<file path="src/rtl/uart_tx_mmio.sv">
// Memory-mapped 8N1 UART transmitter with a byte TX FIFO and a status register.
// The register window is 16 bytes at BASE_ADDR. Offset 0 (TXDATA) takes byte
// stores. Offset 1 (STATUS) returns {count, ovf, busy, empty, full}.
// Reads are registered, giving one cycle of latency; hit tells the bus mux to select q.
module uart_tx_mmio #(
   parameter logic [31:0] BASE_ADDR  = 32'h8000_0000,
   parameter int unsigned CLK_DIV    = 868,
   parameter int unsigned FIFO_DEPTH = 16
) (
   input  logic        clk,
   input  logic        rst_n,
   input  logic        en,
   input  logic [31:0] addr,
   input  logic [31:0] d,
   input  logic [3:0]  we,
   output logic [31:0] q,
   output logic        hit,
   output logic        txd
);

   localparam int unsigned AW        = (FIFO_DEPTH > 1) ? $clog2(FIFO_DEPTH) : 1;
   localparam logic [8:0]  DEPTH_CNT = 9'(FIFO_DEPTH);
   localparam logic [15:0] BAUD_LAST = 16'(CLK_DIV - 1);

   typedef enum logic [1:0] {IDLE, START, DATA, STOP} state_e;

   state_e          state_q, state_d;
   logic [15:0]     baud_q, baud_d;
   logic [2:0]      bit_idx_q, bit_idx_d;
   logic [7:0]      shreg_q, shreg_d;
   logic            txd_q, txd_d;
   logic [AW-1:0]   wr_ptr_q, wr_ptr_d;
   logic [AW-1:0]   rd_ptr_q, rd_ptr_d;
   logic [8:0]      count_q, count_d;
   logic            ovf_q, ovf_d;
   logic [31:0]     q_q, q_d;
   logic            hit_q, hit_d;
   logic [7:0]      fifo_mem_q [FIFO_DEPTH];

   logic            sel, rd, wr_tx, push, pop, full, empty, busy, baud_last;
   logic [1:0]      offset;
   logic [7:0]      head;
   logic [31:0]     status;
   logic            unused_bits;

   assign unused_bits = ^{d[31:8], addr[1:0]};

   // Address decode, FIFO flags and the status word.
   always_comb begin
      sel       = en && (addr[31:4] == BASE_ADDR[31:4]);
      offset    = addr[3:2];
      rd        = sel && (we == 4'b0000);
      wr_tx     = sel && (offset == 2'd0) && we[0];
      full      = (count_q == DEPTH_CNT);
      empty     = (count_q == 9'd0);
      busy      = (state_q != IDLE);
      push      = wr_tx && !full;
      head      = fifo_mem_q[rd_ptr_q];
      baud_last = (baud_q == BAUD_LAST);
      status    = {19'b0, count_q, ovf_q, busy, empty, full};
   end

   // Bus side: read-data capture, hit flag and sticky overflow.
   always_comb begin
      q_d   = q_q;
      hit_d = sel;
      ovf_d = ovf_q;
      if (rd) begin
         q_d = (offset == 2'd1) ? status : '0;
      end
      if (wr_tx && full) begin
         ovf_d = 1'b1;
      end else if (rd && (offset == 2'd1)) begin
         ovf_d = 1'b0;
      end
   end

   // Transmit FSM: next state, baud/bit counters, shifter and popping the FIFO.
   always_comb begin
      state_d   = state_q;
      baud_d    = baud_q;
      bit_idx_d = bit_idx_q;
      shreg_d   = shreg_q;
      pop       = 1'b0;
      unique case (state_q)
         IDLE: begin
            if (!empty) begin
               pop       = 1'b1;
               shreg_d   = head;
               baud_d    = '0;
               bit_idx_d = '0;
               state_d   = START;
            end
         end
         START: begin
            baud_d = baud_q + 16'd1;
            if (baud_last) begin
               baud_d  = '0;
               state_d = DATA;
            end
         end
         DATA: begin
            baud_d = baud_q + 16'd1;
            if (baud_last) begin
               baud_d = '0;
               if (bit_idx_q == 3'd7) begin
                  state_d = STOP;
               end else begin
                  bit_idx_d = bit_idx_q + 3'd1;
                  shreg_d   = shreg_q >> 1;
               end
            end
         end
         STOP: begin
            baud_d = baud_q + 16'd1;
            if (baud_last) begin
               baud_d = '0;
               if (!empty) begin
                  pop       = 1'b1;
                  shreg_d   = head;
                  bit_idx_d = '0;
                  state_d   = START;
               end else begin
                  state_d = IDLE;
               end
            end
         end
         default: state_d = IDLE;
      endcase
      // txd is registered from the next state, so the line changes on the same edge as the state.
      unique case (state_d)
         START:   txd_d = 1'b0;
         DATA:    txd_d = shreg_d[0];
         default: txd_d = 1'b1;
      endcase
   end

   // FIFO pointers and occupancy; a same-cycle pop does not free room for the push.
   always_comb begin
      wr_ptr_d = push ? wr_ptr_q + 1'b1 : wr_ptr_q;
      rd_ptr_d = pop  ? rd_ptr_q + 1'b1 : rd_ptr_q;
      count_d  = count_q;
      unique case ({push, pop})
         2'b10:   count_d = count_q + 9'd1;
         2'b01:   count_d = count_q - 9'd1;
         default: count_d = count_q;
      endcase
   end

   // FIFO storage; contents need no reset because the pointers define validity.
   always_ff @(posedge clk) begin
      if (push) begin
         fifo_mem_q[wr_ptr_q] <= d[7:0];
      end
   end

   // State registers with asynchronous active-low reset.
   always_ff @(posedge clk or negedge rst_n) begin
      if (!rst_n) begin
         state_q   <= IDLE;
         baud_q    <= '0;
         bit_idx_q <= '0;
         shreg_q   <= '0;
         txd_q     <= 1'b1;
         wr_ptr_q  <= '0;
         rd_ptr_q  <= '0;
         count_q   <= '0;
         ovf_q     <= 1'b0;
         q_q       <= '0;
         hit_q     <= 1'b0;
      end else begin
         state_q   <= state_d;
         baud_q    <= baud_d;
         bit_idx_q <= bit_idx_d;
         shreg_q   <= shreg_d;
         txd_q     <= txd_d;
         wr_ptr_q  <= wr_ptr_d;
         rd_ptr_q  <= rd_ptr_d;
         count_q   <= count_d;
         ovf_q     <= ovf_d;
         q_q       <= q_d;
         hit_q     <= hit_d;
      end
   end

   assign q   = q_q;
   assign hit = hit_q;
   assign txd = txd_q;

endmodule

</file>
<file path="config.mk">
export PLATFORM = asap7
export DESIGN_NAME = uart_tx_mmio
export DESIGN_NICKNAME = d
export VERILOG_FILES = /design/src/rtl/uart_tx_mmio.sv
export SDC_FILE = /design/constraint.sdc
export NUM_CORES = 1
export LEC_CHECK = 0
export BUFFER_PORTS_ARGS = -buffer_cell BUFx2_ASAP7_75t_R
export CORE_MARGIN = 2.5
export CORE_UTILIZATION = 60
export CORNER = WC
export DETAILED_ROUTE_END_ITERATION = 7
export PLACE_DENSITY = 0.91
export SLEW_MARGIN = 30
export SYNTH_ARGS = -nofsm -noshare
export SYNTH_HDL_FRONTEND = slang
export SYNTH_SLANG_ARGS = --single-unit
export TNS_END_PERCENT = 5
</file>
<file path="constraint.sdc">
# times in ps, capacitances in fF
create_clock -name clk -period 1220 [get_ports clk]
set_input_delay 244 -clock clk [delete_from_list [all_inputs] [get_ports clk]]
set_output_delay 244 -clock clk [all_outputs]
set_load 1 [all_outputs]
</file>
* After elaboration in Yosys (flattened, before gate mapping)
Memory sizes are Yosys's and may differ from the RTL's. Index checks and enable logic that the tools add are counted.
Storage, ports and cells: logic and storage cells 83, memory bits (writable) 128, memories kept 1, flip-flop bits (word level) 81, input port bits 71
Operators by class: reductions and logical operators 18, equality and inequality tests 16, muxes and demuxes 30, $add $sub $neg 6
Memory list:
- fifo_mem_q | depth 16, bits a word 8, rd ports 1, clocked after memory_dff 0, write ports 1, RTL line 38 | logic [7:0] fifo_mem_q [FIFO_DEPTH];
Operator list (count):
- $mux W16 | 2
- $mux W8 | 4
- $pmux W16 S2 | 1
- $eq A28 B28 Y1 const B | 1
- $pmux W8 S3 | 1
- $pmux W9 S2 | 1
- $add A16 B1 Y16 const B | 1
- $eq A16 B10 Y1 const B | 1
- $mux W13 | 1
- $mux W3 | 4
- $mux W2 | 5
- $add A9 B1 Y9 const B | 1
- $eq A9 B5 Y1 const B | 1
- $logic_not A9 Y1 | 1
- $pmux W3 S3 | 1
- $sub A9 B1 Y9 const B | 1
- $add A4 B1 Y4 const B | 2
- $eq A2 B1 Y1 const B | 4
- $eq A2 B2 Y1 const B | 4
- $ne A2 B2 Y1 const B | 4
- $pmux W2 S4 | 1
- $logic_and A1 B1 Y1 | 7
- $mux W1 | 7
- $reduce_bool A2 Y1 | 3
- other kinds (9) | 11

* Logic depth before layout (Yosys ltp)
Gate-level depths: netlist (run 1).
depth in word-level cells 7, depth in mapped cells 14, mapped depth without buffers 13

* Worst setup path before layout (run 1)
OpenSTA, ideal clock, no wires.
path type input port to flip-flop, from input addr[24], to register count_q[7], required time 1185.5 ps, arrival 998.8 ps, slack 186.7 ps, cell stages on the path 14, cell sequence OR4x1 > OR5x1 > OR5x1 > OR4x2 > BUFx6f > NAND2x1 > INVx1 > FAx1 > INVx1 > FAx1 > AND5x1 > AND3x1 > OA21x2 > XNOR2x2
Between the ends: longest elaborated chain between the ends 7, elaborated cells on any way between the ends 9, those cells by class eq/ne (3); mux (1); reduce/logical (5)
RTL lines:
- start, declared | RTL line 13 | input logic [31:0] addr,
- $eq A28 B28 Y1 (*) | RTL line 50 | sel = en && (addr[31:4] == BASE_ADDR[31:4]);
- $logic_and A1 B1 Y1 (*) | RTL line 50
- $logic_and A1 B1 Y1 (*) (2 in a row) | RTL line 53 | wr_tx = sel && (offset == 2'd0) && we[0];
- $logic_and A1 B1 Y1 (*) | RTL line 57 | push = wr_tx && !full;
- $eq A2 B1 Y1 / $eq A2 B2 Y1 (equally long branches) | RTL line 143 | unique case ({push, pop})
- $pmux W9 S2 / $reduce_bool A2 Y1 (equally long branches)
- end signal, assigned | RTL line 179 | count_q <= count_d;
- end, declared | RTL line 34 | logic [8:0] count_q, count_d;
Every way passes the cells marked *; elsewhere a longest branch is shown, timed or not. A chain may end at the register's enable or synchronous reset.

* Worst setup path in the final report (run 1)
Ends and elaborated chain as after synthesis.

==> results of run 1 <==
## cells in the mapped netlist (3+ instances only)
cell / instances / area, µm²
NAND2x1: 202 / 17.7
OA21x2: 151 / 15.4
DFFHQNx1: 128 / 37.3
INVx1: 124 / 5.42
BUFx2: 78 / 5.69
DFFASRHQNx1: 62 / 23.5
OA211x2: 62 / 7.23
OR3x1: 43 / 3.76
AO21x1: 31 / 2.71
AND3x1: 29 / 2.54
OR4x1: 25 / 2.55
XNOR2x2: 14 / 2.25
AND2x2: 13 / 1.14
BUFx6f: 13 / 1.90
OAI22x1: 13 / 1.90
BUFx12f: 11 / 2.89
OAI21x1: 10 / 1.17
OR2x2: 9 / 0.787
OR5x1: 8 / 0.933
AND5x1: 7 / 0.816
AO32x1: 7 / 0.816
NOR2x1: 7 / 0.612
BUFx3: 6 / 0.525
AND4x1: 5 / 0.510
AOI21x1: 5 / 0.583
AO31x2: 3 / 0.700
NOR3x1: 3 / 0.481
## worst max-delay path, stage by stage
cell,delay [ps]
BUFx2,23
OR4x1,57
OR5x1,73
OR5x1,87
OR4x2,73
NAND2x1,26
INVx1,43
FAx1,90
INVx1,43
FAx1,86
AND5x1,77
AND3x1,38
OA21x2,34
XNOR2x2,32
## flip-flops by register name, summed over array words and instances, names as in the netlist
signal / flops
q: 13
ovf_q: 1
wr_ptr_q: 4
txd: 1
baud_q: 16
rd_ptr_q: 4
count_q: 9
bit_idx_q: 3
shreg_q: 8
state_q: 2
fifo_mem_q: 128
hit: 1
## through the flow
| stage | util, % | cell area (µm²) |
|---|---|---|
| 3_3_place_gp | 62.0 | 144 |
| 2_1_floorplan | - | 147 |
| 3_5_place_dp | 62.0 | 144 |
| 4_1_cts | 64.7 | 151 |
| 5_1_grt | 66.5 | 155 |
| 6_report | 66.5 | 155 |
## final cells by class
class | count | area (µm²) | share of cell area (%)
tie cells | 81 | 3.54 | 2.29
well taps | 112 | 3.27 | 2.11
flip-flops and latches | 190 | 60.8 | 39.3
clock buffers | 21 | 4.43 | 2.86
clock inverters | 11 | 1.97 | 1.27
inverters | 124 | 5.42 | 3.50
repair buffers | 102 | 9.04 | 5.84
multi-input cells | 657 | 66.3 | 42.8
## cells in the final DEF, fill, tap and decap left out, types with 2 or more instances in the layout
cell / synthesis / layout
NAND2x1: 202 / 202
AOI211x1: 2 / 2
OA21x2: 151 / 151
AND5x1: 7 / 7
FAx1: 2 / 2
BUFx16f: 0 / 2
NOR2x1: 7 / 7
AO21x1: 31 / 31
OAI22x1: 13 / 13
INVx3: 0 / 3
BUFx3: 6 / 22
BUFx4f: 0 / 9
AND2x2: 13 / 13
DFFHQNx1: 128 / 128
OAI21x1: 10 / 10
CKINVDCx5p33: 0 / 3
INVx6: 0 / 3
OR2x2: 9 / 9
DFFASRHQNx1: 62 / 62
BUFx24: 0 / 2
OR5x1: 8 / 8
INVx1: 124 / 124
AO31x2: 3 / 3
BUFx2: 78 / 65
TIEHIx1: 1 / 62
AND3x1: 29 / 29
AOI21x1: 5 / 5
OR3x1: 43 / 43
NOR3x1: 3 / 3
AND4x1: 5 / 5
BUFx10: 0 / 16
XNOR2x2: 14 / 14
AO32x1: 7 / 7
BUFx6f: 13 / 6
OA211x2: 62 / 62
XOR2x2: 2 / 2
TIELOx1: 1 / 19
OR4x1: 25 / 25
## kinds of logic (layout without fill, tap and decap cells)
group | after synthesis | in the layout | synth area share, %
compound gates | 286 | 286 | 21.8
other cells | 2 | 81 | 0.0609
simple gates | 353 | 353 | 22.3
flops | 190 | 190 | 42.4
xor+xnor | 16 | 16 | 1.79
buf+inv | 232 | 258 | 11.4
fa+ha+maj | 2 | 2 | 0.284
## worst min path at each step
stage                from   end  slack [ps]  depth (start not counted)
detailed placement   q[0]  q[0]          85                          1
global placement    ovf_q  q[3]          83                          1
finish               q[7]  q[7]          84                          1
floorplan            q[0]  q[0]          80                          1
global route         q[3]  q[3]          86                          1
CTS                  q[0]  q[0]          84                          1
## layer usage
layer  routed length, µm  vias to the layer above  part of all wire, %
M7                     0                        -                    0
M6                     0                        0                    0
M5                   124                        0                  4.7
M4                   282                       91                   11
M3                  1350                      619                   51
M2                   905                     5182                   34
M1                     -                     3686                    -
## report_power, final
part            switching, mW  internal, mW  total, mW
Combinational         0.00458       0.00186    0.00780
Sequential     0.000000000438         0.130      0.131
Clock                  0.0574        0.0645      0.122
==> flow_metrics.tcl, run 1 <==
set metrics [dict create \
    ant_nets 0 \
    cp_max_fo 6 \
    fin_cells 1298 \
    numCtsBuffers 17 \
    fin_nets 1246 \
    ioPinCount 105 \
    first_pass_iters 4 \
    clkTransAtPathRegs_ps 27 \
    grt_usage_pct 7.35 \
    die_y_um 20.5 \
    fp.dieW_um 20.5 \
    cap_viol_max_count 0 \
    grt.m4_usage_pct 1.91 \
    gr-total-overflow 0 \
    synthArstFlopShare_pct 32.6 \
    cts_setup_buffers 0 \
    drc 0 \
    yosysUniqueCellTypes 36 \
    power_density_nw_per_um2 1680 \
    crit_required_ps 1308 \
    hold_violations 0 \
    totalWireLength_um 2670 \
    core_area_um2 233 \
    fillers 1011 \
    tritoncts "done" \
    postSynthCellCount 1081 \
    rows 56 \
    portBuffers 59 \
    worstSetupEndpoint "count_q[7]" \
    power_mw 0.260 \
    setup_viol 0 \
    critical_path_arrival_ps 1028 \
    crit_path_start_kind "input pin" \
    grt_max_degree 96 \
    post-route-min-period_ps 941 \
    outcome "completed" \
    synth_area_per_cell_um2 0.133 \
    total_leakage_power_nw 2050 \
    regToRegStartpoint "count_q[3]" \
    cp-end-kind "register" \
    via_count 9578 \
    layout_setup_ws_ps 279 \
    fmax_ghz 1.06 \
    dp.cells 1230 \
    use_m3_pct 15.3 \
    period_share_pct 77.1 \
    r2r_cells 12 \
    wl_per_cell_um 2.05 \
    first_global_vias 8433 \
    ys_seq_area_share_pct 42.4 \
    ys_seq_elements 190 \
    netlist_area_um2 144 \
    vias_per_cell 7.38 \
    worst_r2r_endpoint "count_q[7]" \
    h-tree-depth 4 \
    crit_type "in2reg" \
    hold_class "reg2reg" \
    place.gp.congestion 0.547 \
    area_growth_pct 7.78 \
    cts_sinks 190 \
    place_hpwl_um 1730 \
    grt_pass1_wl_um 4080 \
    tightest_slew_ps 210 \
    ctsResizeCount 0 \
    rsz0062_at_grt "no" \
    drive_gt1_share_pct 32.9 \
    busiest_layer "M2" \
    clk_latency_ps 129 \
    gr-usage-m2_pct 16.1 \
    synth_ff_type "DFFHQNx1" \
    ys_warn_count 1 \
    initial_core_util_pct 61.7 \
    rrSetupSlack_ps 290 \
    relSlewSlack_pct 34.4 \
    startpoint "addr[24]" \
    drt_iter0_markers 283 \
    postCtsHoldBufs 0 \
    cts_buffer_depth 2 \
    dp_slack_ps 164 \
    holdWs_ps 83.9 \
    max-vdd-ir-drop_uv 1040 \
    drv_slew 0 \
    die-area_um2 419 \
    root_buffer "BUFx4" \
    tns_ps 0 \
    skew_ps 9.14 \
    antenna_cells 0 \
]
(Power assumes the default switching activity.)
==> inputs of run 2 (changes only) <==
CORE_UTILIZATION = 54   (was 60)
PLACE_DENSITY = 0.87   (was 0.91)
clock period = 780 ps   (was 1220 ps; I/O delays follow)
==> flow_metrics.tcl, run 2 (synthesized netlist as in run 1, its figures left out) <==
set metrics [dict create \
    crit_path_start_kind "input pin" \
    startpoint "addr[24]" \
    cp_max_fo 4 \
    r2r_cells 13 \
    cap_viol_max_count 0 \
    tritoncts "done" \
    period_share_pct 90.8 \
    worstSetupEndpoint "count_q[7]" \
    drive_gt1_share_pct 32.6 \
    core_area_um2 259 \
    path_cells "BUFx2, OR4x1, OR5x1, OR5x1, OR4x2, NAND2x2, INVx3, FAx1, INVx1, FAx1, BUFx2, OR3x1, AOI21x1, OA21x2, XNOR2x2" \
    totalWireLength_um 2590 \
    wl_m2_um 932 \
    largest_reg_flops 128 \
    max-vdd-ir-drop_uv 2020 \
    ctsResizeCount 0 \
    fin_nets 1238 \
    regMostFlops "fifo_mem_q" \
    cts_buffer_depth 2 \
    max_stage_delay_ps 83 \
    vias_per_cell 7.27 \
    gr-total-overflow 0 \
    die-area_um2 454 \
    cts_sinks 190 \
    hold_class "in2async" \
    register_area_um2 60.8 \
    grt_pass1_wl_um 4150 \
    grt_usage_pct 6.81 \
    crit_required_ps 867 \
    critical_path_arrival_ps 796 \
    place_hpwl_um 1750 \
    grt_max_degree 54 \
    wl_per_cell_um 2.00 \
    cp-end-kind "register" \
    ioPinCount 105 \
    cts_setup_buffers 0 \
    antenna_cells 0 \
    worst_r2r_endpoint "count_q[7]" \
    rrSetupSlack_ps 72 \
    portBuffers 59 \
    placed_area_um2 148 \
    skew_ps 12.5 \
    rsz0062_at_grt "no" \
    holdWs_ps 52.4 \
    fillers 1157 \
    power_density_nw_per_um2 2670 \
    tns_ps 0 \
    power_mw 0.414 \
    outcome "completed" \
    tightest_slew_ps 195 \
    drc 0 \
    crit_type "in2reg" \
    drv_slew 0 \
    fmax_ghz 1.41 \
    final_common_cell "NAND2x1" \
    numCtsBuffers 17 \
    rows 59 \
    cp.buffers_inverters 4 \
    setup_viol 0 \
    fp.dieW_um 21.3 \
    dr_wl_m4_um 266 \
    area_growth_pct 7.92 \
    h-tree-depth 4 \
    drt_iter0_markers 208 \
    first_pass_iters 3 \
    via_count 9421 \
    root_buffer "BUFx4" \
    initial_core_util_pct 55.5 \
    total_leakage_power_nw 2040 \
    place.gp.congestion 0.529 \
    hold_violations 0 \
    regToRegStartpoint "count_q[4]" \
    wl_m3_um 1280 \
    fin_area_um2 155 \
    critical-path-top-delay-family "simple AND/OR/NAND/NOR gates" \
    clkTransAtPathRegs_ps 28 \
    critical_path_cell_count 15 \
    final_cell_mix "NAND2x1, OA21x2, DFFHQNx1" \
    multi_input_area_um2 66.4 \
    relSlewSlack_pct 39.1 \
    die_y_um 21.3 \
    postCtsHoldBufs 0 \
    critPathSlowestCell "OR4x2" \
    first_global_vias 8424 \
    ant_nets 0 \
    post-route-min-period_ps 709 \
    clk_latency_ps 132 \
]
## run 2: report_power, final
group	internal, mW	switching (mW)
registers	0.203	0.000000000572
logic	0.00263	0.00711
clock network	0.103	0.0960
total	0.309	0.103
## run 2: worst min path at each step
stage | startpoint | end | slack [ps] | depth (start not counted)
after floorplan | q[0] | q[0] | 80 | 1
after global placement | ovf_q | q[3] | 83 | 1
after detailed placement | q[5] | q[5] | 85 | 1
after CTS | rst_n | baud_q[14] | 55 | 1
after global routing | rst_n | baud_q[14] | 52 | 1
final | rst_n | baud_q[14] | 52 | 1
## run 2: per-layer routing
layer | vias to the layer above | track usage, % | part of all wire [%]
M5 | 2 | 2.30 | 4.5
M1 | 3670 | - | -
M3 | 539 | 13.4 | 49
M2 | 5095 | 15.7 | 36
M4 | 115 | 1.73 | 10
M6 | 0 | 0 | 0
M7 | - | 0 | 0
## run 2: final cells by class
cell class	instances	share of cell area, %
flip-flops and latches	190	39.2
clock buffers	20	2.78
tie cells	81	2.29
clock inverters	12	1.85
well taps	118	2.22
inverters	124	3.52
repair buffers	94	5.29
multi-input cells	657	42.8
## run 2: stage by stage
step / instances / setup slack, ps / utilization (%)
after floorplan: 1160 / -136 / -
after global placement: 1262 / -43.9 / 57.0
after detailed placement: 1262 / -47.9 / 57.0
after CTS: 1294 / 76.5 / 59.8
after global routing: 1296 / 55.2 / 59.9
final: 1296 / 71.4 / 59.9
